===== src/rtl/shift_sequencer_if.sv =====
// Request, shifter-drive and result bus of shift_sequencer.
// slave = sequencer side, master = surrounding environment side.
interface shift_sequencer_if;
  logic        in_valid;
  logic        in_ready;
  logic [31:0] in_data;
  logic [4:0]  in_amt;
  logic        in_dir;
  logic [1:0]  in_op;
  logic [31:0] sh_A;
  logic        sh_d;
  logic [4:0]  sh_amt;
  logic [31:0] sh_result;
  logic        out_valid;
  logic        out_ready;
  logic [31:0] out_data;

  modport slave (
    input  in_valid, in_data, in_amt, in_dir, in_op, sh_result, out_ready,
    output in_ready, sh_A, sh_d, sh_amt, out_valid, out_data
  );

  modport master (
    output in_valid, in_data, in_amt, in_dir, in_op, sh_result, out_ready,
    input  in_ready, sh_A, sh_d, sh_amt, out_valid, out_data
  );
endinterface


===== src/rtl/shift_sequencer.sv =====
// Sequential front-end for the 32-bit combinational barrel shifter.
// SHIFT takes one pass; ROTATE takes two passes whose results are OR-ed.
module shift_sequencer #(
  parameter int unsigned CNT_W = 16
) (
  input  logic              clock,
  input  logic              reset_n,
  shift_sequencer_if.slave  bus,
  output logic              busy,
  output logic [CNT_W-1:0]  op_count
);

  typedef enum logic [1:0] {
    S_IDLE  = 2'd0,
    S_PASS1 = 2'd1,
    S_PASS2 = 2'd2,
    S_DONE  = 2'd3
  } state_t;

  state_t           r_state;
  state_t           w_next;
  logic [31:0]      r_data;
  logic [4:0]       r_amt;
  logic             r_dir;
  logic [1:0]       r_op;
  logic [31:0]      r_acc;
  logic [CNT_W-1:0] r_cnt;

  logic             w_in_ready;
  logic             w_is_rot;
  logic [4:0]       w_amt_comp;
  logic [31:0]      w_sh_A;
  logic             w_sh_d;
  logic [4:0]       w_sh_amt;

  assign w_in_ready = (r_state == S_IDLE) && reset_n;
  assign w_is_rot   = (r_op == 2'b01);
  // 32 - amt modulo 32; amt is nonzero whenever this is used
  assign w_amt_comp = 5'd0 - r_amt;

  // State, operand latch, accumulator and completion counter
  always_ff @(posedge clock) begin
    if (!reset_n) begin
      r_state <= S_IDLE;
      r_data  <= '0;
      r_amt   <= '0;
      r_dir   <= 1'b0;
      r_op    <= '0;
      r_acc   <= '0;
      r_cnt   <= '0;
    end else begin
      r_state <= w_next;
      case (r_state)
        S_IDLE: begin
          if (bus.in_valid && w_in_ready) begin
            r_data <= bus.in_data;
            r_amt  <= bus.in_amt;
            r_dir  <= bus.in_dir;
            r_op   <= bus.in_op;
          end
        end
        S_PASS1: r_acc <= bus.sh_result;
        S_PASS2: r_acc <= r_acc | bus.sh_result;
        S_DONE: begin
          if (bus.out_ready) r_cnt <= r_cnt + 1'b1;
        end
        default: ;
      endcase
    end
  end

  // Next-state and shifter drive
  always_comb begin
    w_next   = r_state;
    w_sh_A   = '0;
    w_sh_d   = 1'b0;
    w_sh_amt = '0;
    case (r_state)
      S_IDLE: begin
        if (bus.in_valid && w_in_ready) w_next = S_PASS1;
      end
      S_PASS1: begin
        w_sh_A   = r_data;
        w_sh_d   = r_dir;
        w_sh_amt = r_amt;
        w_next   = (w_is_rot && (r_amt != 5'd0)) ? S_PASS2 : S_DONE;
      end
      S_PASS2: begin
        w_sh_A   = r_data;
        w_sh_d   = ~r_dir;
        w_sh_amt = w_amt_comp;
        w_next   = S_DONE;
      end
      S_DONE: begin
        if (bus.out_ready) w_next = S_IDLE;
      end
      default: w_next = S_IDLE;
    endcase
  end

  assign bus.in_ready  = w_in_ready;
  assign bus.sh_A      = w_sh_A;
  assign bus.sh_d      = w_sh_d;
  assign bus.sh_amt    = w_sh_amt;
  assign bus.out_valid = (r_state == S_DONE);
  assign bus.out_data  = r_acc;
  assign busy          = (r_state != S_IDLE);
  assign op_count      = r_cnt;

endmodule


===== src/flat_wrapper.sv =====
// flat-port wrapper written by rule: the top's interface ports become plain ports
module shift_sequencer_flat 
#(
  parameter int unsigned CNT_W = 16
)
  (clock, reset_n, busy, op_count, bus_in_valid, bus_in_data, bus_in_amt, bus_in_dir, bus_in_op, bus_sh_result, bus_out_ready, bus_in_ready, bus_sh_A, bus_sh_d, bus_sh_amt, bus_out_valid, bus_out_data);
  shift_sequencer_if bus_i ();
  input  logic clock;
  input  logic reset_n;
  output logic busy;
  output logic [CNT_W-1:0] op_count;
  input wire logic [$bits(bus_i.in_valid)-1:0] bus_in_valid;
  input wire logic [$bits(bus_i.in_data)-1:0] bus_in_data;
  input wire logic [$bits(bus_i.in_amt)-1:0] bus_in_amt;
  input wire logic [$bits(bus_i.in_dir)-1:0] bus_in_dir;
  input wire logic [$bits(bus_i.in_op)-1:0] bus_in_op;
  input wire logic [$bits(bus_i.sh_result)-1:0] bus_sh_result;
  input wire logic [$bits(bus_i.out_ready)-1:0] bus_out_ready;
  output wire logic [$bits(bus_i.in_ready)-1:0] bus_in_ready;
  output wire logic [$bits(bus_i.sh_A)-1:0] bus_sh_A;
  output wire logic [$bits(bus_i.sh_d)-1:0] bus_sh_d;
  output wire logic [$bits(bus_i.sh_amt)-1:0] bus_sh_amt;
  output wire logic [$bits(bus_i.out_valid)-1:0] bus_out_valid;
  output wire logic [$bits(bus_i.out_data)-1:0] bus_out_data;
  assign bus_i.in_valid = bus_in_valid;
  assign bus_i.in_data = bus_in_data;
  assign bus_i.in_amt = bus_in_amt;
  assign bus_i.in_dir = bus_in_dir;
  assign bus_i.in_op = bus_in_op;
  assign bus_i.sh_result = bus_sh_result;
  assign bus_i.out_ready = bus_out_ready;
  assign bus_in_ready = bus_i.in_ready;
  assign bus_sh_A = bus_i.sh_A;
  assign bus_sh_d = bus_i.sh_d;
  assign bus_sh_amt = bus_i.sh_amt;
  assign bus_out_valid = bus_i.out_valid;
  assign bus_out_data = bus_i.out_data;
  shift_sequencer #(.CNT_W(CNT_W)) u_core (.clock(clock), .reset_n(reset_n), .bus(bus_i), .busy(busy), .op_count(op_count));
endmodule

===== config.mk =====
export PLATFORM = ihp-sg13g2
export DESIGN_NAME = shift_sequencer_flat
export DESIGN_NICKNAME = d
export VERILOG_FILES = /design/src/rtl/shift_sequencer_if.sv /design/src/rtl/shift_sequencer.sv /design/src/flat_wrapper.sv
export SDC_FILE = /design/constraint.sdc
export NUM_CORES = 1
export LEC_CHECK = 0
export ABC_CLOCK_PERIOD_IN_PS = 950
export BUFFER_PORTS_ARGS = -buffer_cell sg13g2_buf_4
export CORE_MARGIN = 25
export CORE_UTILIZATION = 46
export CTS_CLUSTER_DIAMETER = 40
export CTS_CLUSTER_SIZE = 7
export DETAILED_ROUTE_END_ITERATION = 10
export GPL_ROUTABILITY_DRIVEN = 0
export PLACE_DENSITY = 0.78
export SLEW_MARGIN = 20
export SYNTH_ARGS = -nofsm -noshare
export SYNTH_HDL_FRONTEND = slang
export SYNTH_SLANG_ARGS = --single-unit
export TNS_END_PERCENT = 50

===== constraint.sdc =====
create_clock -name clock -period 0.95 [get_ports clock]
set_input_delay 0 -clock clock [delete_from_list [all_inputs] [get_ports clock]]
set_output_delay 0 -clock clock [all_outputs]
set_load 0.02 [all_outputs]

==> run_results.csv, run 1 <==
group,metric,value,unit
critical_path,crit_fanout,6,
logic_synthesis,synth_sequential_area_ratio,58.3,%
outcome,status,"finished, violations left",
layout,postLayoutCoreUtil,85.9,%
timing,fin_tns_setup,-11.67,ns
pwr,ir_drop,26000,uV
layout,final_cell_mix,"buf_4 (151), tiehi (90), dfrbpq_1 (79), dlygate4sd3_1 (74), buf_8 (61)",
critical_path,crit_chain,"buf_8, nand2b_2, nand2_2, buf_8, buf_8, and2_1, buf_8",
critical_path,arrival,1.17,ns
clock_network,clkTransAtPathRegs,0.04,ns
timing,period_minus_slack,1.17,ns
layout,drive_gt1_share,31.6,%
critical_path,critical_path.startpoint,"u_core.r_state[0]",
timing,setup_viol,114,
timing,setup_ws,-0.222,ns
logic_synthesis,synthTopCellsByArea,"dfrbpq_1 (58%), o21ai_1 (6.1%), nand3_1 (5.6%)",
critical_path,critPathKind,"reg2out",
routing,wl,23500,um
floorplan,die_w,178,um
routing,avgRoutedWirePerCell,27.2,um
logic_synthesis,synth-seq-cells,90,
timing,clock_skew,0.00437,ns
clock_network,htree_levels,4,
timing,fmax,853,MHz
place,hpwl,16300,um
timing,relSlewSlack,91.1,%
logic_synthesis,yosysWarnings,1,
timing,drv_fanout,1,
timing,rsz0062_at_grt,"yes",
global_route,overflow,0,
layout,final_common_cell,"buf_4",
clock_network,cts_made_buffers,17,
floorplan,core-area,0.0159,sq mm
routing,firstDrtPassIters,6,
global_route,grt_pass1_vias,4676,
layout,area_delta_synth_final,80.8,%
min_path,hold_class,"in2reg",
critical_path,cp_common_cell,"buf_8",
place,pre_cts_ws,-0.136,ns
layout,fill_cells,468,
logic_synthesis,synth_top_area_share,58.3,%
global_route,grt_usage,10.1,%
timing,period_share,123,%
routing,drt_iter0_drc,242,
logic_synthesis,synth_cells,450,
logic_synthesis,avgSynthCellArea,16.8,sq um
clock_network,clk_latency,0.33,ns
layout,nets,928,
floorplan,placementRows,33,
timing,worst_pin_slew,0.224,ns
timing,finalHoldViolations,0,
logic_synthesis,yosysTopAreaCell,"dfrbpq_1",
routing,postRouteAntennaNets,0,
critical_path,r2r-start,"u_core.r_state[1]",
pwr,powerDensity,712,mW/mm^2
logic_synthesis,synth_cell_type_count,26,
critical_path,cpPeakStageDelay,0.19,ns
layout,regArea,0.00443,sq mm
run,maxCapViolations,0,
min_path,min-delay-start,"reset_n",
global_route,antenna_found_initial,0,
layout,antenna_cells,0,
floorplan,die-height,178,um
routing,viasPerCell,5.21,
timing,slew_violations,0,
critical_path,critPathCaptureType,"primary output",
clock_network,cts_tree,"built",
critical_path,cp_slowest_cell,"dfrbpq_2",
routing,num_vias,4510,
logic_synthesis,syn_area,0.00756,sq mm
outcome,violations,"max-fanout violations, negative setup slack",
critical_path,crit_required,0.95,ns
global_route,grt_pass1_wl,35500,um
pwr,p_leak,0.309,uW
critical_path,crit_path_start_kind,"flop",
clock_network,clock_path_buffers,2,
routing,drc,0,
floorplan,start_util,47.5,%
floorplan,n_tap_cell,0,
global_route,grt_max_degree,17,
place,numPortBuffers,164,
floorplan,ioPinCount,165,
clock_network,cts_root_buf,"buf_4",
layout,multi_input_area,0.00275,sq mm
clock_network,clkSinkCount,90,
floorplan,dieArea,0.0318,sq mm
through the flow:
step | std cells | total power (uW) | hold slack (ns) | area (sq um)
6_report | 865 | 9740 | 0.0246 | 13700
5_1_grt | 865 | 10100 | 0.0394 | 13700
4_1_cts | 868 | 9670 | 0.0262 | 13500
3_5_place_dp | 745 | 6820 | 0.179 | 11100
3_3_place_gp | 745 | 6770 | 0.175 | 11100
2_1_floorplan | 539 | 6110 | 0.110 | 8230
flip-flops by register name, indices dropped and copies added (netlist names):
signal / flops
u_core.bus.out_data: 32
u_core.op_count: 16
u_core.r_amt: 5
u_core.r_data: 32
u_core.r_dir: 1
u_core.r_op: 2
u_core.r_state: 2
area by class of cell:
type | instances | share of cell area (%)
tie cells | 90 | 4.78
flip-flops and latches | 90 | 32.4
clock buffers | 26 | 3.34
multi-input cells | 277 | 20.1
repair buffers | 328 | 37.2
clock inverters | 6 | 0.239
inverters | 48 | 1.95
synth_stat cells:
cell	count
and2_1	37
nor2_2	1
buf_2	2
and3_1	1
dfrbpq_1	90
inv_1	48
nor2_1	47
xor2_1	6
tiehi	1
nor3_1	4
nor2b_1	6
o21ai_1	51
nand2_1	8
nor4_2	1
buf_4	2
mux2_1	2
nand2b_1	5
a22oi_1	32
xnor2_1	10
nand3_1	47
a21oi_1	6
nand4_1	5
buf_1	30
nand3b_1	1
nor4_1	6
a21o_1	1
metal layers:
layer / vias up / wire, um / GRT usage, %
Metal1: 2295 / - / -
Metal2: 2091 / 13500 / 27.8
Metal3: 122 / 9380 / 14.2
Metal4: 2 / 680 / 0.115
Metal5: - / 8 / 0
worst max-delay path, delay by kind of cell (launching register included):
kind,cells,cell delay (ns)
AND/OR/NAND/NOR,3,0.30
flip-flops,1,0.19
buffers and inverters,4,0.35
final timing paths:
path	to	slack [ns]	cells past startpoint
setup / recovery	bus_sh_A[27]	-0.22	7
hold / removal	u_core.r_data[29]	0.02	4
setup reg to reg	u_core.bus.out_data[16]	-0.15	6
hold reg to reg	u_core.r_data[12]	0.29	2
power by group:
group	switching (uW)	internal, uW
clock	1020	1390
combinational	757	1020
sequential	103	5440
kinds of logic (layout without fill, tap and decap cells):
kind of cell           after synthesis  count (layout)  share of synthesized area [%]
AO/OA/AOI/OAI                       90              90                           11.6
XOR/XNOR                            16              16                           3.07
buffers and inverters               82             408                           6.96
flip-flops                          90              90                           58.3
multiplexers                         2               2                          0.480
other                                1              90                         0.0960
AND/OR/NAND/NOR                    169             169                           19.5
what timing repair did:
item / CTS / global route
hold buffers: 74 / 0
pin swaps: 26 / 10
endpoints found under the setup margin: 123 / 129
gates resized for setup: 82 / 32
setup buffers: 21 / 2
endpoints found under the hold margin: 75 / 0
Note: power is estimated with default switching activity, not from simulation.
==> run 2, diff against run 1 <==
--- a/config.mk
+++ b/config.mk
@@ -7,13 +7,15 @@
 export LEC_CHECK = 0
 export ABC_CLOCK_PERIOD_IN_PS = 950
 export BUFFER_PORTS_ARGS = -buffer_cell sg13g2_buf_4
+export CAP_MARGIN = 5
 export CORE_MARGIN = 25
-export CORE_UTILIZATION = 46
+export CORE_UTILIZATION = 47
+export CTS_BUF_LIST = sg13g2_buf_4 sg13g2_buf_8
 export CTS_CLUSTER_DIAMETER = 40
 export CTS_CLUSTER_SIZE = 7
 export DETAILED_ROUTE_END_ITERATION = 10
 export GPL_ROUTABILITY_DRIVEN = 0
-export PLACE_DENSITY = 0.78
+export PLACE_DENSITY = 0.8
 export SLEW_MARGIN = 20
 export SYNTH_ARGS = -nofsm -noshare
 export SYNTH_HDL_FRONTEND = slang
==> run_results.csv, run 2 (synthesis gave the netlist of run 1 again) <==
group,metric,value,unit
floorplan,die-height,177,um
routing,drc,0,
timing,setup_viol,121,
floorplan,ioPinCount,165,
place,numPortBuffers,164,
layout,antenna_cells,0,
routing,avgRoutedWirePerCell,28.3,um
critical_path,cp_slowest_cell,"dfrbpq_2",
timing,fmax,838,MHz
layout,final_common_cell,"buf_4",
critical_path,critPathKind,"reg2out",
floorplan,core-area,0.0157,sq mm
pwr,ir_drop,31100,uV
timing,clock_skew,0.00669,ns
pwr,p_leak,0.294,uW
min_path,hold_class,"in2reg",
critical_path,crit_path_start_kind,"flop",
critical_path,critPathCaptureType,"primary output",
floorplan,die_w,177,um
routing,viasPerCell,5.29,
routing,drt_iter0_drc,313,
timing,relSlewSlack,92.2,%
place,placed_area,0.0110,sq mm
timing,period_share,126,%
pwr,powerDensity,704,mW/mm^2
timing,drv_fanout,1,
global_route,grt_usage,10.6,%
global_route,grt_pass1_vias,4788,
floorplan,n_tap_cell,0,
critical_path,crit_chain,"buf_8, nand2b_2, nand2_2, buf_8, buf_16, buf_8, and2_1, buf_8",
layout,final_cell_mix,"buf_4 (137), tiehi (90), dfrbpq_1 (79), dlygate4sd3_1 (75), buf_8 (70)",
timing,slew_violations,0,
clock_network,cts_tree,"built",
clock_network,htree_levels,4,
critical_path,crit_required,0.95,ns
timing,setup_ws,-0.243,ns
clock_network,cts_made_buffers,17,
clock_network,clock_path_buffers,2,
layout,nets,938,
run,maxCapViolations,0,
place,hpwl,15800,um
clock_network,clkSinkCount,90,
routing,firstDrtPassIters,4,
floorplan,placementRows,33,
clock_network,clkTransAtPathRegs,0.04,ns
layout,drive_gt1_share,31.8,%
global_route,antenna_found_initial,0,
global_route,overflow,0,
critical_path,crit_fanout,8,
timing,rsz0062_at_grt,"yes",
critical_path,cpPeakStageDelay,0.20,ns
critical_path,arrival,1.19,ns
timing,finalHoldViolations,0,
layout,finalNonFillerCells,875,
routing,num_vias,4625,
global_route,grt_max_degree,17,
layout,area_delta_synth_final,82.7,%
clock_network,cts_root_buf,"buf_4",
layout,design_area,0.0138,sq mm
floorplan,dieArea,0.0313,sq mm
routing,postRouteAntennaNets,0,
layout,fill_cells,450,
clock_network,clk_latency,0.34,ns
timing,period_minus_slack,1.19,ns
routing,wl,24800,um
outcome,violations,"max-fanout violations, negative setup slack",
floorplan,start_util,48.0,%
timing,worst_pin_slew,0.195,ns
outcome,status,"finished, violations left",
place,placed_cells,748,
critical_path,cp_common_cell,"buf_8",
global_route,grt_pass1_wl,37000,um
[run 2: report_power, final]
part	switching, uW	total, uW	internal, uW
clock network	1030	2350	1320
logic	783	1830	1050
registers	109	5550	5440
[run 2: critical path, delay by kind of cell, from the launching register on]
kind                   cells  cell delay, ns
and+or+nand+nor            3            0.25
DFF                        1            0.20
buffers and inverters      5            0.40
[run 2: area by class of cell]
class                   instances  area [sq um]  share of cell area (%)
clock inverters                15          81.6                   0.591
repair buffers                338          5240                    37.9
clock buffers                  17           392                    2.84
inverters                      48           263                    1.90
tie cells                      90           653                    4.73
flip-flops and latches         90          4430                    32.1
multi-input cells             277          2760                    20.0
[run 2: per-layer routing]
metal	vias to the layer above	share of wire (%)	global-route usage (%)	wire (um)
Metal5	-	0.028	0	7
Metal4	2	2.1	0	523
Metal3	109	40	14.7	9860
Metal2	2189	58	29.5	14400
Metal1	2325	-	-	-
[run 2: what timing repair did]
item / 4_1_cts / 5_1_grt
endpoints found under the setup margin: 122 / 127
setup buffers: 12 / 11
endpoints found under the hold margin: 76 / 0
resized for setup: 86 / 42
pin swaps: 27 / 24
hold buffers: 75 / 0
[run 2: through the flow]
step	hold slack [ns]	worst slack (ns)	power (uW)	setup TNS [ns]	utilization [%]
after CTS	0.0629	-0.268	9580	-14.27	85.7
after global placement	0.174	-0.0707	6750	-3.32	70.1
after floorplan	0.110	-0.0551	6110	-0.0928	-
final	0.0913	-0.243	9730	-14.95	87.7
after detailed placement	0.175	-0.126	6790	-6.50	70.1
after global routing	0.0947	-0.324	10100	-23.15	87.7
[run 2: worst paths after layout]
path	slack [ns]	depth (start not counted)	to	startpoint
hold / removal	0.09	5	u_core.op_count[2]	bus_out_ready
setup reg to reg	-0.16	9	u_core.bus.out_data[18]	u_core.r_state[0]
hold reg to reg	0.29	2	u_core.r_data[12]	u_core.r_data[12]
setup / recovery	-0.24	8	bus_sh_A[10]	u_core.r_state[0]
==> run 3, diff against run 2 <==
--- a/config.mk
+++ b/config.mk
@@ -16,6 +16,7 @@
 export DETAILED_ROUTE_END_ITERATION = 10
 export GPL_ROUTABILITY_DRIVEN = 0
 export PLACE_DENSITY = 0.8
+export SETUP_SLACK_MARGIN = 0.15
 export SLEW_MARGIN = 20
 export SYNTH_ARGS = -nofsm -noshare
 export SYNTH_HDL_FRONTEND = slang
==> run_results.csv, run 3 (synthesis gave the netlist of run 1 again) <==
group,metric,value,unit
layout,area_delta_synth_final,85.4,%
global_route,antenna_found_initial,0,
global_route,grt_pass1_wl,35700,um
routing,postRouteAntennaNets,0,
outcome,status,"finished, violations left",
clock_network,htree_levels,4,
floorplan,placementRows,33,
routing,wl,25100,um
routing,num_vias,4709,
min_path,hold_class,"in2reg",
timing,drv_fanout,1,
floorplan,start_util,48.0,%
floorplan,n_tap_cell,0,
routing,viasPerCell,5.33,
timing,hold_slack,0.0215,ns
timing,fin_tns_setup,-13.33,ns
routing,drt_iter0_drc,325,
timing,period_share,124,%
critical_path,crit_chain,"buf_1, buf_2, nand4_1, buf_4, buf_4, buf_8, nor4_2, xnor2_1, nor2_1",
global_route,use_metal2,28.6,%
critical_path,crit_path_start_kind,"flop",
layout,nets,947,
outcome,violations,"max-fanout violations, negative setup slack",
critical_path,cp_common_cell,"buf_4",
routing,avgRoutedWirePerCell,28.4,um
critical_path,cpPeakStageDelay,0.21,ns
pwr,powerDensity,701,mW/mm^2
critical_path,cp_slowest_cell,"dfrbpq_2",
clock_network,clk_latency,0.34,ns
global_route,grt_usage,10.3,%
timing,rsz0062_at_grt,"yes",
place,hpwl,15800,um
global_route,overflow,0,
clock_network,clock_path_buffers,2,
critical_path,path_delay_family,"buffers and inverters",
critical_path,critPathCaptureType,"flop",
place,numPortBuffers,164,
global_route,grt_pass1_vias,4689,
layout,drive_gt1_share,33.2,%
floorplan,die-height,177,um
floorplan,core-area,0.0157,sq mm
global_route,metal4_usage,0.516,%
pwr,total_power,9840,uW
routing,drc,0,
timing,slew_violations,0,
floorplan,ioPinCount,165,
clock_network,cts_tree,"built",
layout,final_cell_mix,"buf_4 (144), tiehi (90), dfrbpq_1 (79), dlygate4sd3_1 (73), buf_8 (69)",
layout,antenna_cells,0,
timing,worst_pin_slew,0.191,ns
global_route,grtUsagemetal3,13.9,%
global_route,grt_busiest_layer,"Metal2",
timing,period_minus_slack,1.18,ns
critical_path,crit_fanout,5,
critical_path,critPathKind,"reg2reg",
floorplan,die_w,177,um
clock_network,cts_root_buf,"buf_4",
layout,design_area,0.0140,sq mm
clock_network,clkTransAtPathRegs,0.04,ns
clock_network,clkSinkCount,90,
timing,fmax,847,MHz
global_route,grt_max_degree,17,
timing,setup_ws,-0.231,ns
timing,finalHoldViolations,0,
timing,setup_viol,116,
timing,relSlewSlack,92.4,%
routing,firstDrtPassIters,4,
layout,postLayoutCoreUtil,89.1,%
critical_path,path_buf_inv,5,
layout,final_common_cell,"buf_4",
run,maxCapViolations,0,
timing,clock_skew,0.00417,ns
clock_network,cts_made_buffers,17,
pwr,p_leak,0.287,uW
floorplan,dieArea,0.0313,sq mm
critical_path,crit_required,1.17,ns
place,placed_area,0.0111,sq mm
critical_path,arrival,1.40,ns
pwr,ir_drop,15800,uV
==> run 3: layer usage <==
| metal | vias to the layer above | routed length (um) |
|---|---|---|
| Metal5 | - | 0 |
| Metal3 | 162 | 9490 |
| Metal4 | 0 | 1300 |
| Metal1 | 2343 | - |
| Metal2 | 2204 | 14300 |
==> run 3: final cells by class <==
| type | count | area (sq um) |
|---|---|---|
| flip-flops and latches | 90 | 4430 |
| inverters | 48 | 270 |
| clock inverters | 14 | 76.2 |
| clock buffers | 17 | 392 |
| repair buffers | 347 | 5430 |
| tie cells | 90 | 653 |
| fillers | 423 | 1720 |
| multi-input cells | 277 | 2770 |
==> run 3: repair_timing <==
item | in CTS | in global routing
endpoints found under the hold margin | 75 | 0
pin swaps | 39 | 27
gates cloned | 0 | 0
endpoints found under the setup margin | 132 | 139
gates resized for setup | 100 | 52
setup buffers | 16 | 6
hold buffers | 74 | 0
==> run 3: worst paths after layout <==
check	start	endpoint	slack [ns]	cells past startpoint
worst max-delay path	u_core.r_state[1]	u_core.op_count[10]	-0.23	9
worst min register to register	u_core.r_data[10]	u_core.r_data[10]	0.29	2
worst min-delay path	reset_n	u_core.r_data[7]	0.02	4
worst max register to register	u_core.r_state[1]	u_core.op_count[10]	-0.23	9
==> run 3: through the flow <==
stage                     cells  worst slack [ns]
after floorplan             539           -0.0539
after global placement      756           -0.0325
after detailed placement    756            -0.136
after CTS                   877            -0.223
after global routing        883            -0.331
final                       883            -0.231
==> run 3: worst min-delay path, delay by kind of cell <==
family | cells | cell delay (ns)
buf+inv | 2 | 0.19
compound gates | 1 | 0.07
simple gates | 1 | 0.06
==> run 3: report_power, final <==
group | internal [uW] | switching [uW]
Clock | 1310 | 1020
Sequential | 5440 | 107
Combinational | 1140 | 802
Total | 7900 | 1930
